`src/rtl/decoder_pkg.sv`:
```
// Shared mode encodings for the select decoder stream.
package decoder_pkg;

  typedef enum logic [1:0] {
    MODE_ONEHOT = 2'b00,
    MODE_THERM  = 2'b01,
    MODE_ACC    = 2'b10,
    MODE_CLR    = 2'b11
  } mode_e;

  localparam int CNT_W = 16;

endpackage

```
`src/rtl/decoder_core.sv`:
```
// Combinational decode of (select, mode, accumulator) into a result vector and range error.
module decoder_core
  import decoder_pkg::*;
#(
  parameter int SEL_W = 3,
  parameter int N_OUT = 8
) (
  input  logic [SEL_W-1:0] sel,
  input  mode_e            mode,
  input  logic [N_OUT-1:0] acc,
  output logic [N_OUT-1:0] dec,
  output logic             err
);

  logic [31:0]      sel_int;
  logic             out_of_range;
  logic [N_OUT-1:0] onehot;
  logic [N_OUT-1:0] therm;

  assign sel_int      = 32'(sel);
  assign out_of_range = (sel_int >= 32'(N_OUT));

  genvar gi;
  generate
    for (gi = 0; gi < N_OUT; gi++) begin : g_bit
      assign onehot[gi] = (sel_int == 32'(gi));
      assign therm[gi]  = (32'(gi) <= sel_int);
    end
  endgenerate

  // Clear ignores the select entirely, so it can never flag a range error.
  always_comb begin
    dec = '0;
    err = 1'b0;
    case (mode)
      MODE_CLR: begin
        dec = '0;
      end
      default: begin
        if (out_of_range) begin
          err = 1'b1;
        end else begin
          case (mode)
            MODE_ONEHOT: dec = onehot;
            MODE_THERM:  dec = therm;
            MODE_ACC:    dec = acc | onehot;
            default:     dec = '0;
          endcase
        end
      end
    endcase
  end

endmodule

```
`src/rtl/decoder_stream.sv`:
```
// Valid/ready select decoder with an output register, one skid entry and an
// accumulate mode whose state advances at accept time.
module decoder_stream
  import decoder_pkg::*;
#(
  parameter int SEL_W      = 3,
  parameter int N_OUT      = 8,
  parameter bit ACTIVE_LOW = 1'b0
) (
  input  logic             wb_clk_i,
  input  logic             wb_rst_i,
  input  logic             in_valid,
  output logic             in_ready,
  input  logic [SEL_W-1:0] in_sel,
  input  logic [1:0]       in_mode,
  output logic             out_valid,
  input  logic             out_ready,
  output logic [N_OUT-1:0] out_dec,
  output logic             out_err,
  output logic [15:0]      acc_count
);

  mode_e            mode;
  logic             accept;
  logic             out_hs;
  logic [N_OUT-1:0] core_dec;
  logic             core_err;

  logic             in_ready_reg,   in_ready_next;
  logic             out_valid_reg,  out_valid_next;
  logic [N_OUT-1:0] out_dec_reg,    out_dec_next;
  logic             out_err_reg,    out_err_next;
  logic             skid_valid_reg, skid_valid_next;
  logic [N_OUT-1:0] skid_dec_reg,   skid_dec_next;
  logic             skid_err_reg,   skid_err_next;
  logic [N_OUT-1:0] acc_reg,        acc_next;
  logic [CNT_W-1:0] cnt_reg,        cnt_next;

  assign mode   = mode_e'(in_mode);
  assign accept = in_valid & in_ready_reg;
  assign out_hs = out_valid_reg & out_ready;

  decoder_core #(
    .SEL_W(SEL_W),
    .N_OUT(N_OUT)
  ) u_core (
    .sel (in_sel),
    .mode(mode),
    .acc (acc_reg),
    .dec (core_dec),
    .err (core_err)
  );

  // An accept cannot coincide with a full skid because in_ready mirrors it.
  always_comb begin
    out_valid_next  = out_valid_reg;
    out_dec_next    = out_dec_reg;
    out_err_next    = out_err_reg;
    skid_valid_next = skid_valid_reg;
    skid_dec_next   = skid_dec_reg;
    skid_err_next   = skid_err_reg;
    acc_next        = acc_reg;
    cnt_next        = cnt_reg;

    if (out_hs) begin
      cnt_next = cnt_reg + 1'b1;
      if (skid_valid_reg) begin
        out_dec_next    = skid_dec_reg;
        out_err_next    = skid_err_reg;
        skid_valid_next = 1'b0;
      end else if (accept) begin
        out_dec_next = core_dec;
        out_err_next = core_err;
      end else begin
        out_valid_next = 1'b0;
      end
    end else if (accept) begin
      if (!out_valid_reg) begin
        out_valid_next = 1'b1;
        out_dec_next   = core_dec;
        out_err_next   = core_err;
      end else begin
        skid_valid_next = 1'b1;
        skid_dec_next   = core_dec;
        skid_err_next   = core_err;
      end
    end

    if (accept) begin
      if (mode == MODE_CLR) begin
        acc_next = '0;
      end else if (mode == MODE_ACC && !core_err) begin
        acc_next = core_dec;
      end
    end

    in_ready_next = ~skid_valid_next;
  end

  always_ff @(posedge wb_clk_i) begin
    if (wb_rst_i) begin
      in_ready_reg   <= 1'b0;
      out_valid_reg  <= 1'b0;
      out_dec_reg    <= '0;
      out_err_reg    <= 1'b0;
      skid_valid_reg <= 1'b0;
      skid_dec_reg   <= '0;
      skid_err_reg   <= 1'b0;
      acc_reg        <= '0;
      cnt_reg        <= '0;
    end else begin
      in_ready_reg   <= in_ready_next;
      out_valid_reg  <= out_valid_next;
      out_dec_reg    <= out_dec_next;
      out_err_reg    <= out_err_next;
      skid_valid_reg <= skid_valid_next;
      skid_dec_reg   <= skid_dec_next;
      skid_err_reg   <= skid_err_next;
      acc_reg        <= acc_next;
      cnt_reg        <= cnt_next;
    end
  end

  assign in_ready  = in_ready_reg;
  assign out_valid = out_valid_reg;
  assign out_err   = out_err_reg;
  assign out_dec   = ACTIVE_LOW ? ~out_dec_reg : out_dec_reg;
  assign acc_count = cnt_reg;

endmodule

```
`config.mk`:
```
export PLATFORM = ihp-sg13g2
export DESIGN_NAME = decoder_stream
export DESIGN_NICKNAME = d
export VERILOG_FILES = /design/src/rtl/decoder_pkg.sv /design/src/rtl/decoder_core.sv /design/src/rtl/decoder_stream.sv
export SDC_FILE = /design/constraint.sdc
export NUM_CORES = 1
export LEC_CHECK = 0
export BUFFER_PORTS_ARGS = -buffer_cell sg13g2_buf_4
export CAP_MARGIN = 10
export CORE_ASPECT_RATIO = 0.7
export CORE_MARGIN = 25
export CORE_UTILIZATION = 45
export CTS_CLUSTER_DIAMETER = 100
export DETAILED_ROUTE_END_ITERATION = 10
export PLACE_DENSITY = 0.64
export SETUP_SLACK_MARGIN = 0.3
export SLEW_MARGIN = 20
export SYNTH_ARGS = -nofsm -noshare
export SYNTH_HDL_FRONTEND = slang
export SYNTH_SLANG_ARGS = --single-unit
```
`constraint.sdc`:
```
create_clock -name wb_clk_i -period 2.45 [get_ports wb_clk_i]
set_input_delay 0.245 -clock wb_clk_i [delete_from_list [all_inputs] [get_ports wb_clk_i]]
set_output_delay 0.245 -clock wb_clk_i [all_outputs]
set_load 0.03 [all_outputs]
```
==> results of run 1 <==
-- critical path, cell delays in order (launching register included) --
cell and delay [ns]:
dfrbpq_1 0.20, buf_1 0.16, nand4_1 0.40, nor4_2 0.28, nand3_1 0.13, mux2_1 0.15
-- per-layer routing --
| layer | GRT usage (%) | wire length [µm] | share of wire [%] | up-vias |
|---|---|---|---|---|
| Metal2 | 11.4 | 3480 | 47 | 822 |
| Metal5 | 0 | 0 | 0 | - |
| Metal3 | 9.14 | 3770 | 51 | 23 |
| Metal1 | - | - | - | 1015 |
| Metal4 | 0 | 116 | 1.6 | 0 |
-- cell type report --
type | instances | area (µm²)
Multi-Input combinational cell | 176 | 1710
Clock inverter | 5 | 27.2
Sequential cell | 43 | 2110
Inverter | 8 | 43.5
Clock buffer | 9 | 131
Fill cell | 459 | 3560
Tie cell | 44 | 319
Timing Repair Buffer | 48 | 595
-- report_power, final --
part	switching [mW]	internal, mW	total, mW
logic	0.0604	0.0328	0.0933
registers	0.00625	0.966	0.973
clock network	0.162	0.141	0.303
-- final timing paths --
check / to / slack [ns] / cells past startpoint
max: acc_count[15] / 1.01 / 5
min: acc_count[1] / 0.29 / 4
max reg2reg: acc_count[15] / 1.01 / 5
min reg2reg: out_dec[6] / 0.30 / 2
-- stage by stage --
| step | area, µm² | instances |
|---|---|---|
| floorplan | 4320 | 287 |
| global route | 4930 | 333 |
| finish | 4930 | 333 |
| CTS | 4930 | 333 |
| detailed placement | 4780 | 319 |
| global placement | 4780 | 319 |
-- synthesized netlist by cell type (2+ instances only) --
library cell / number
buf_4: 2
xor2_1: 5
xnor2_1: 8
nor2b_1: 9
buf_1: 10
nand4_1: 4
nor3_1: 4
a21oi_1: 22
inv_1: 8
buf_2: 4
o21ai_1: 29
nor2_1: 22
nand2_1: 22
a22oi_1: 9
nand2b_1: 3
nand3_1: 10
dfrbpq_1: 43
and3_1: 2
mux2_1: 2
or3_1: 2
and2_1: 7
a221oi_1: 5
nand3b_1: 2
nor4_1: 4
-- cell families after synthesis --
| logic type | share of synthesized area, % |
|---|---|
| and+or+nand+nor | 20.9 |
| AOI/OAI and AO/OA | 16.1 |
| DFF | 52.5 |
| buffers and inverters | 4.52 |
| xor gates and xnor gates | 4.70 |
| muxes | 0.904 |
| other | 0.362 |
==> impl_metrics.tcl, run 1 <==
set metrics [dict create \
    status "complete, no violations" \
    cp-end-kind "flop" \
    place_congestion 0.491 \
    die_h_um 129 \
    maxSlewViolCount 0 \
    place_ws_ns 1.04 \
    synth_flop_cell "dfrbpq_1" \
    synth_top_area_share_pct 52.5 \
    irDropWorstVdd_uv 2000 \
    worstReg2RegStart "out_valid" \
    drtIter0Drc 135 \
    synth.avg_cell_area_um2 16.4 \
    overflow 0 \
    crit_path_start_kind "flop" \
    drt_wl_total_um 7360 \
    synth_seq_area_share_pct 52.5 \
    grt_pass1_vias 1996 \
    synth_cells 245 \
    timing.hold.ws_ns 0.293 \
    final_nets 339 \
    min_from "out_ready" \
    cts_inserted_buffers 9 \
    syn_area_um2 4010 \
    tightest_slew_ns 0.432 \
    grt_start_max_net_pins 9 \
    setup_viol 0 \
    ctsResizeCount 0 \
    clock-root-buffer "buf_4" \
    post-route-util_pct 58.1 \
    die-area_um2 21000 \
    ys_warn_count 1 \
    grt_pass1_wl_um 11800 \
    antenna-diode-count 0 \
    rsz0062_at_grt "no" \
    fin_crit_sh_pct 58.6 \
    clkTransAtPathRegs_ns 0.05 \
    clkSinkCount 43 \
    io_pins 36 \
    min_path_type "primary input to flop" \
    antenna_found_initial 0 \
    finalHoldViolations 0 \
    vias_per_cell 5.59 \
    max_freq_mhz 696 \
    drt-pass1-iter-count 4 \
    num_vias 1860 \
    path_class "flop to flop" \
    postCtsSetupRepairBufs 0 \
    crit_start "out_valid" \
    synthTopCellsByArea "dfrbpq_1 52%, o21ai_1 6.6%, a21oi_1 5.0%, nand2_1 4.0%, nor2_1 4.0%" \
    cts_tree "done" \
    tns_ns 0 \
    n_tap_cell 0 \
    drive_above_1_share_pct 13.5 \
    largest_reg_flops 16 \
    row_count 20 \
    mostFrequentLayoutCells "43 x dfrbpq_1, 43 x tiehi, 43 x buf_4, 29 x o21ai_1" \
    antenna_left 0 \
    synth.distinct_cells 31 \
    worstPathRequired_ns 2.56 \
    cts_max_level 3 \
    hold_buffers 0 \
    arrival_ns 1.55 \
    cp_max_fo 8 \
    yosys.area.top_type "dfrbpq_1" \
    finalWorstSetupSlack_ns 1.01 \
    wl_per_cell_um 22.1 \
    drc_errors 0 \
    clock_latency_ns 0.23 \
    power_density_nw_per_um2 277 \
    maxCapViolCount 0 \
    layout_min_cycle_time_ns 1.44 \
    die_w_um 163 \
    grt_use_total_pct 5.08 \
    drv_fanout 0 \
    start_util_pct 47.3 \
    clockBufferDepth 2 \
    finalClockSkew_ns 0.00755 \
    power.total_mw 1.37 \
    p_leak_nw 247 \
    dp_hpwl_um 5760 \
    area_growth_pct 22.9 \
    io_buffers 34 \
    core_um2 8490 \
    ys_ff_latch 43 \
    max-slew-margin-rel_pct 82.8 \
]
(Power assumes the default switching activity.)
==> inputs of run 2 (changes only) <==
ABC_AREA = 1   (was default)
clock period = 1.44 ns   (was 2.45 ns; I/O delays follow)
==> run 2 against run 1 <==
Area after synthesis down 8.8%. Sequential power increased by 71%. Via count shrank 3.0%. Combinational power rose by 69%. Worst hold slack got worse by 0.23 ns. Wire length down 2.0%. Global-route usage rose by 0.26 points. Die area is 5.8% lower. Critical endpoint is now acc_count[14].
==> impl_metrics.tcl, run 2 <==
set metrics [dict create \
    clkTransAtPathRegs_ns 0.04 \
    cts_max_level 3 \
    place_congestion 0.472 \
    grt_start_max_net_pins 9 \
    stdcell_area_um2 4950 \
    layout_min_cycle_time_ns 1.38 \
    finalClockSkew_ns 0.00533 \
    area_growth_pct 35.2 \
    clock-root-buffer "buf_4" \
    fin_crit_sh_pct 95.7 \
    finalWorstSetupSlack_ns 0.0621 \
    multiInputGateArea_um2 1430 \
    cp.buffers_inverters 1 \
    p_leak_nw 196 \
    synth_flop_cell "dfrbpq_1" \
    drv_fanout 0 \
    die_h_um 125 \
    synth.avg_cell_area_um2 16.1 \
    crit_chain "nand2_2 > nor2_2 > nand4_1 > nor3_2 > nand4_1 > nor3_2 > nand3_1 > buf_1 > nand2_1 > nor2_1" \
    cp-end-kind "flop" \
    place_ws_ns -0.00461 \
    synth_seq_area_share_pct 57.5 \
    hold_buffers 0 \
    timing.hold.ws_ns 0.0609 \
    synth_top_area_share_pct 57.5 \
    final_nets 348 \
    grt_pass1_wl_um 11600 \
    dp_cells 314 \
    wl_per_cell_um 21.1 \
    yosysMostFrequentCell "dfrbpq_1" \
    drt-metal2-wl_um 3730 \
    syn_area_um2 3660 \
    cts_inserted_buffers 9 \
    worstPathRequired_ns 1.55 \
    n_tap_cell 0 \
    place_area_um2 4550 \
    drc_errors 0 \
    io_pins 36 \
    fill_cells 399 \
    maxCapViolCount 0 \
    tns_ns 0 \
    synth_common_cells "43 x dfrbpq_1, 29 x a21oi_1, 28 x inv_1" \
    highest_layer "Metal4" \
    yosys.area.top_type "dfrbpq_1" \
    seq_area_um2 2110 \
    die_w_um 158 \
    largest_reg_flops 16 \
    max_freq_mhz 726 \
    maxSlewViolCount 0 \
    min_path_type "primary input to flop" \
    antenna_left 0 \
    ys_ff_latch 43 \
    power_density_nw_per_um2 469 \
    cts_tree "done" \
    drive_above_1_share_pct 24.6 \
    grt_use_total_pct 5.34 \
    vias_per_cell 5.27 \
    setup_viol 0 \
    antenna_found_initial 0 \
    irDropWorstVdd_uv 12700 \
    ff2ff_setup_slack_ns 0.06 \
    rsz0062_at_grt "yes" \
    num_vias 1804 \
    cp_slowest_cell "dfrbpq_2" \
    io_buffers 34 \
    antenna-diode-count 0 \
    tightest_slew_ns 0.238 \
    post-route-util_pct 64.4 \
    drtIter0Drc 135 \
    row_count 19 \
    synth_cells 227 \
    clockBufferDepth 2 \
    stdcell_count 342 \
    path_class "flop to flop" \
    drt_wl_total_um 7210 \
    dr_wl_metal4_um 184 \
    finalHoldViolations 0 \
    drt-pass1-iter-count 4 \
    clkSinkCount 43 \
    crit_path_start_kind "flop" \
    max-slew-margin-rel_pct 90.5 \
    status "complete, no violations" \
    clock_latency_ns 0.23 \
    synth.distinct_cells 24 \
    ys_warn_count 1 \
    metal3WireLength_um 3300 \
    grt_pass1_vias 1883 \
    die-area_um2 19800 \
    mostFrequentLayoutCells "43 x tiehi, 43 x buf_4, 40 x dfrbpq_1, 28 x a21oi_1, 27 x inv_1" \
    power.total_mw 2.32 \
    arrival_ns 1.49 \
    overflow 0 \
    dp_hpwl_um 5450 \
    start_util_pct 47.6 \
    cp_top_family "simple AND/OR/NAND/NOR gates" \
    worst_path_largest_cell_delay_ns 0.20 \
    core_um2 7690 \
    synthTopCellsByArea "dfrbpq_1 58%, a21oi_1 7.2%, o21ai_1 5.7%, nor3_1 5.0%, nor2_1 4.8%" \
    cp_max_fo 5 \
]
## run 2: changes by cell type in the layout (fill, tap and decap cells not counted), sizes merged, moves of 5 or more
cell	change
and2	-6
xnor2	-8
nand2	-5
nand3	-9
nor4	-5
inv	+20
a21oi	+7
buf	+18
xor2	-5
o21ai	-6
nand2b	+6
nor2b	-7
nor3	+18
## run 2: area by class of cell
| cell class | count | area share (%) |
|---|---|---|
| clock buffer | 9 | 2.64 |
| clock inverter | 5 | 0.550 |
| inverter | 28 | 3.37 |
| multi-input combinational | 147 | 28.8 |
| sequential | 43 | 42.7 |
| tie | 44 | 6.45 |
| timing repair buffer | 66 | 15.5 |
## run 2: per-layer routing
metal   global-route usage (%)  up-vias
Metal5                       0        -
Metal4                       0        0
Metal3                    8.74       40
Metal2                    13.0      778
Metal1                       -      986
## run 2: path summary, 6_finish.rpt
| check | cells after the start | end | startpoint |
|---|---|---|---|
| worst max-delay path | 10 | acc_count[14] | out_valid |
| worst min-delay path | 2 | acc_count[6] | wb_rst_i |
| worst max register to register | 10 | acc_count[14] | out_valid |
| worst min register to register | 2 | out_dec[4] | out_dec[4] |
## run 2: report_power, final
part	switching, mW	total [mW]	internal (mW)
logic	0.0999	0.158	0.0576
registers	0.0104	1.66	1.65
clock network	0.266	0.507	0.240
total	0.377	2.32	1.95
## run 2: kinds of logic after synthesis
kind of cell,synth area share [%]
AOI/OAI and AO/OA,16.9
DFF,57.5
buffers and inverters,5.55
other,0.396
and+or+nand+nor,19.6
## run 2: what timing repair did
item,CTS,global route
setup buffers,11,3
resized for setup,10,22
pin swaps,4,9
setup endpoints to repair,14,21
## run 2: worst register-to-register path, stage delays in order, from the launching register on
cell	delay, ns
dfrbpq_2	0.20
nand2_2	0.06
nor2_2	0.07
nand4_1	0.14
nor3_2	0.12
nand4_1	0.18
nor3_2	0.19
nand3_1	0.14
buf_1	0.09
nand2_1	0.03
nor2_1	0.03
==> inputs of run 3 (changes only) <==
BUFFER_PORTS_ARGS = -buffer_cell sg13g2_buf_2   (was -buffer_cell sg13g2_buf_4)
CTS_BUF_LIST = sg13g2_buf_4 sg13g2_buf_8   (was default)
SKIP_LAST_GASP = 1   (was default)
==> run 3 against run 2 <==
Flip-flop and latch count unchanged. Register-to-register slack about the same. Wire length down 4.0%. Combinational power down 10%. Setup slack better by 0.015 ns. First-iteration DRC count down 51%. Clock skew down 0.0012 ns. Total power down 0.97%. Sequential power about the same. Sequential share of layout area up 1.9 points.
==> impl_metrics.tcl, run 3 (synthesis results as in run 2) <==
set metrics [dict create \
    cts_max_level 3 \
    clock_latency_ns 0.23 \
    antenna_found_initial 0 \
    p_leak_nw 201 \
    grt_start_max_net_pins 9 \
    globalRoutemetal4Util_pct 0 \
    vias_per_cell 5.19 \
    drt-pass1-iter-count 4 \
    die_w_um 158 \
    cts_inserted_buffers 9 \
    finalHoldViolations 0 \
    maxCapViolCount 0 \
    mostFrequentLayoutCells "43 x tiehi, 42 x buf_2, 40 x dfrbpq_1, 29 x a21oi_1, 27 x inv_1" \
    clock-root-buffer "buf_4" \
    die-area_um2 19800 \
    cts_tree "done" \
    ff2ff_setup_slack_ns 0.08 \
    min_path_type "primary input to flop" \
    row_count 19 \
    fin_crit_sh_pct 94.7 \
    antenna-diode-count 0 \
    stdcell_area_um2 4740 \
    grt_pass1_vias 1811 \
    path_class "flop to flop" \
    layout_min_cycle_time_ns 1.36 \
    tns_ns 0 \
    clkSinkCount 43 \
    rsz0062_at_grt "yes" \
    power_density_nw_per_um2 485 \
    place_area_um2 4390 \
    dp_hpwl_um 5220 \
    grt.busiest_layer "Metal2" \
    status "complete, no violations" \
    worstPathRequired_ns 1.55 \
    n_tap_cell 0 \
    drtIter0Drc 66 \
    final_common_cell "tiehi" \
    place_congestion 0.474 \
    grt_use_total_pct 4.87 \
    finalClockSkew_ns 0.00408 \
    maxSlewViolCount 0 \
    clockBufferDepth 2 \
    wl_per_cell_um 20.1 \
    irDropWorstVdd_uv 3960 \
    max_freq_mhz 733 \
    clkTransAtPathRegs_ns 0.04 \
    fill_cells 424 \
    io_buffers 34 \
    drive_above_1_share_pct 23.2 \
    num_vias 1789 \
    overflow 0 \
    largest_reg_flops 16 \
    cp-end-kind "flop" \
    core_um2 7690 \
    metal3_usage_pct 8.32 \
    dp_cells 315 \
    crit_path_start_kind "flop" \
    area_growth_pct 29.5 \
    use_metal2_pct 11.5 \
    drv_fanout 0 \
    max-slew-margin-rel_pct 79.1 \
    drc_errors 0 \
    place_ws_ns 0.0105 \
    start_util_pct 47.6 \
    drt_wl_total_um 6920 \
    final_nets 351 \
    io_pins 36 \
    stdcell_count 345 \
    arrival_ns 1.47 \
    setup_viol 0 \
    tightest_slew_ns 0.525 \
    cp_max_fo 4 \
    antenna_left 0 \
    die_h_um 125 \
    power.total_mw 2.30 \
    hold_buffers 0 \
    grt_pass1_wl_um 10700 \
    finalWorstSetupSlack_ns 0.0766 \
]
-- run 3: changes by cell type in the layout (fill, tap and decap cells not counted), moves of 2 or more --
| cell | before | now |
|---|---|---|
| buf_2 | 6 | 42 |
| buf_4 | 43 | 9 |
| nor3_1 | 13 | 16 |
| nor3_2 | 9 | 6 |
| buf_1 | 24 | 26 |
| nor2_1 | 17 | 19 |
| nor2_2 | 8 | 6 |
-- run 3: worst paths after layout --
path / from / endpoint / cells past startpoint
min reg2reg: out_dec[4] / out_dec[4] / 2
max reg2reg: acc_count[1] / acc_count[15] / 9
min: wb_rst_i / acc_count[5] / 2
max: acc_count[1] / acc_count[15] / 9
-- run 3: critical path, cell delays in order (launching register included) --
cell and delay (ns):
dfrbpq_2 0.20, nand2_2 0.05, nor2_2 0.06, nand4_1 0.15, nor3_2 0.12, nand4_1 0.18, nor3_2 0.19, nand3_1 0.13
nand2b_1 0.06, nor2b_2 0.09
-- run 3: area by class of cell --
class | instances | area [µm²] | share of cell area, %
flip-flops and latches | 43 | 2110 | 44.5
multi-input cells | 147 | 1400 | 29.4
repair buffers | 69 | 593 | 12.5
tie cells | 44 | 319 | 6.74
inverters | 28 | 163 | 3.44
clock buffers | 9 | 131 | 2.76
clock inverters | 5 | 27.2 | 0.574
-- run 3: power by group --
group	switching, mW	internal [mW]
Sequential	0.00962	1.65
Combinational	0.0978	0.0442
Clock	0.260	0.240
-- run 3: routing by layer --
metal / share of wire, % / wire length, µm
Metal3: 47 / 3280
Metal5: 0 / 0
Metal4: 0.98 / 68
Metal2: 52 / 3580
-- run 3: per-stage QoR --
| step | utilization, % | hold WS [ns] |
|---|---|---|
| floorplan | - | 0.203 |
| global placement | 57.1 | 0.295 |
| detailed placement | 57.1 | 0.292 |
| CTS | 60.8 | 0.0654 |
| global route | 61.7 | 0.0566 |
| finish | 61.7 | 0.0730 |
-- run 3: repair_timing --
action | 4_1_cts | 5_1_grt
setup buffers | 12 | 4
gates resized for setup | 11 | 13
setup endpoints to repair | 19 | 25
pin swaps | 7 | 6
hold endpoints to repair | 0 | 0
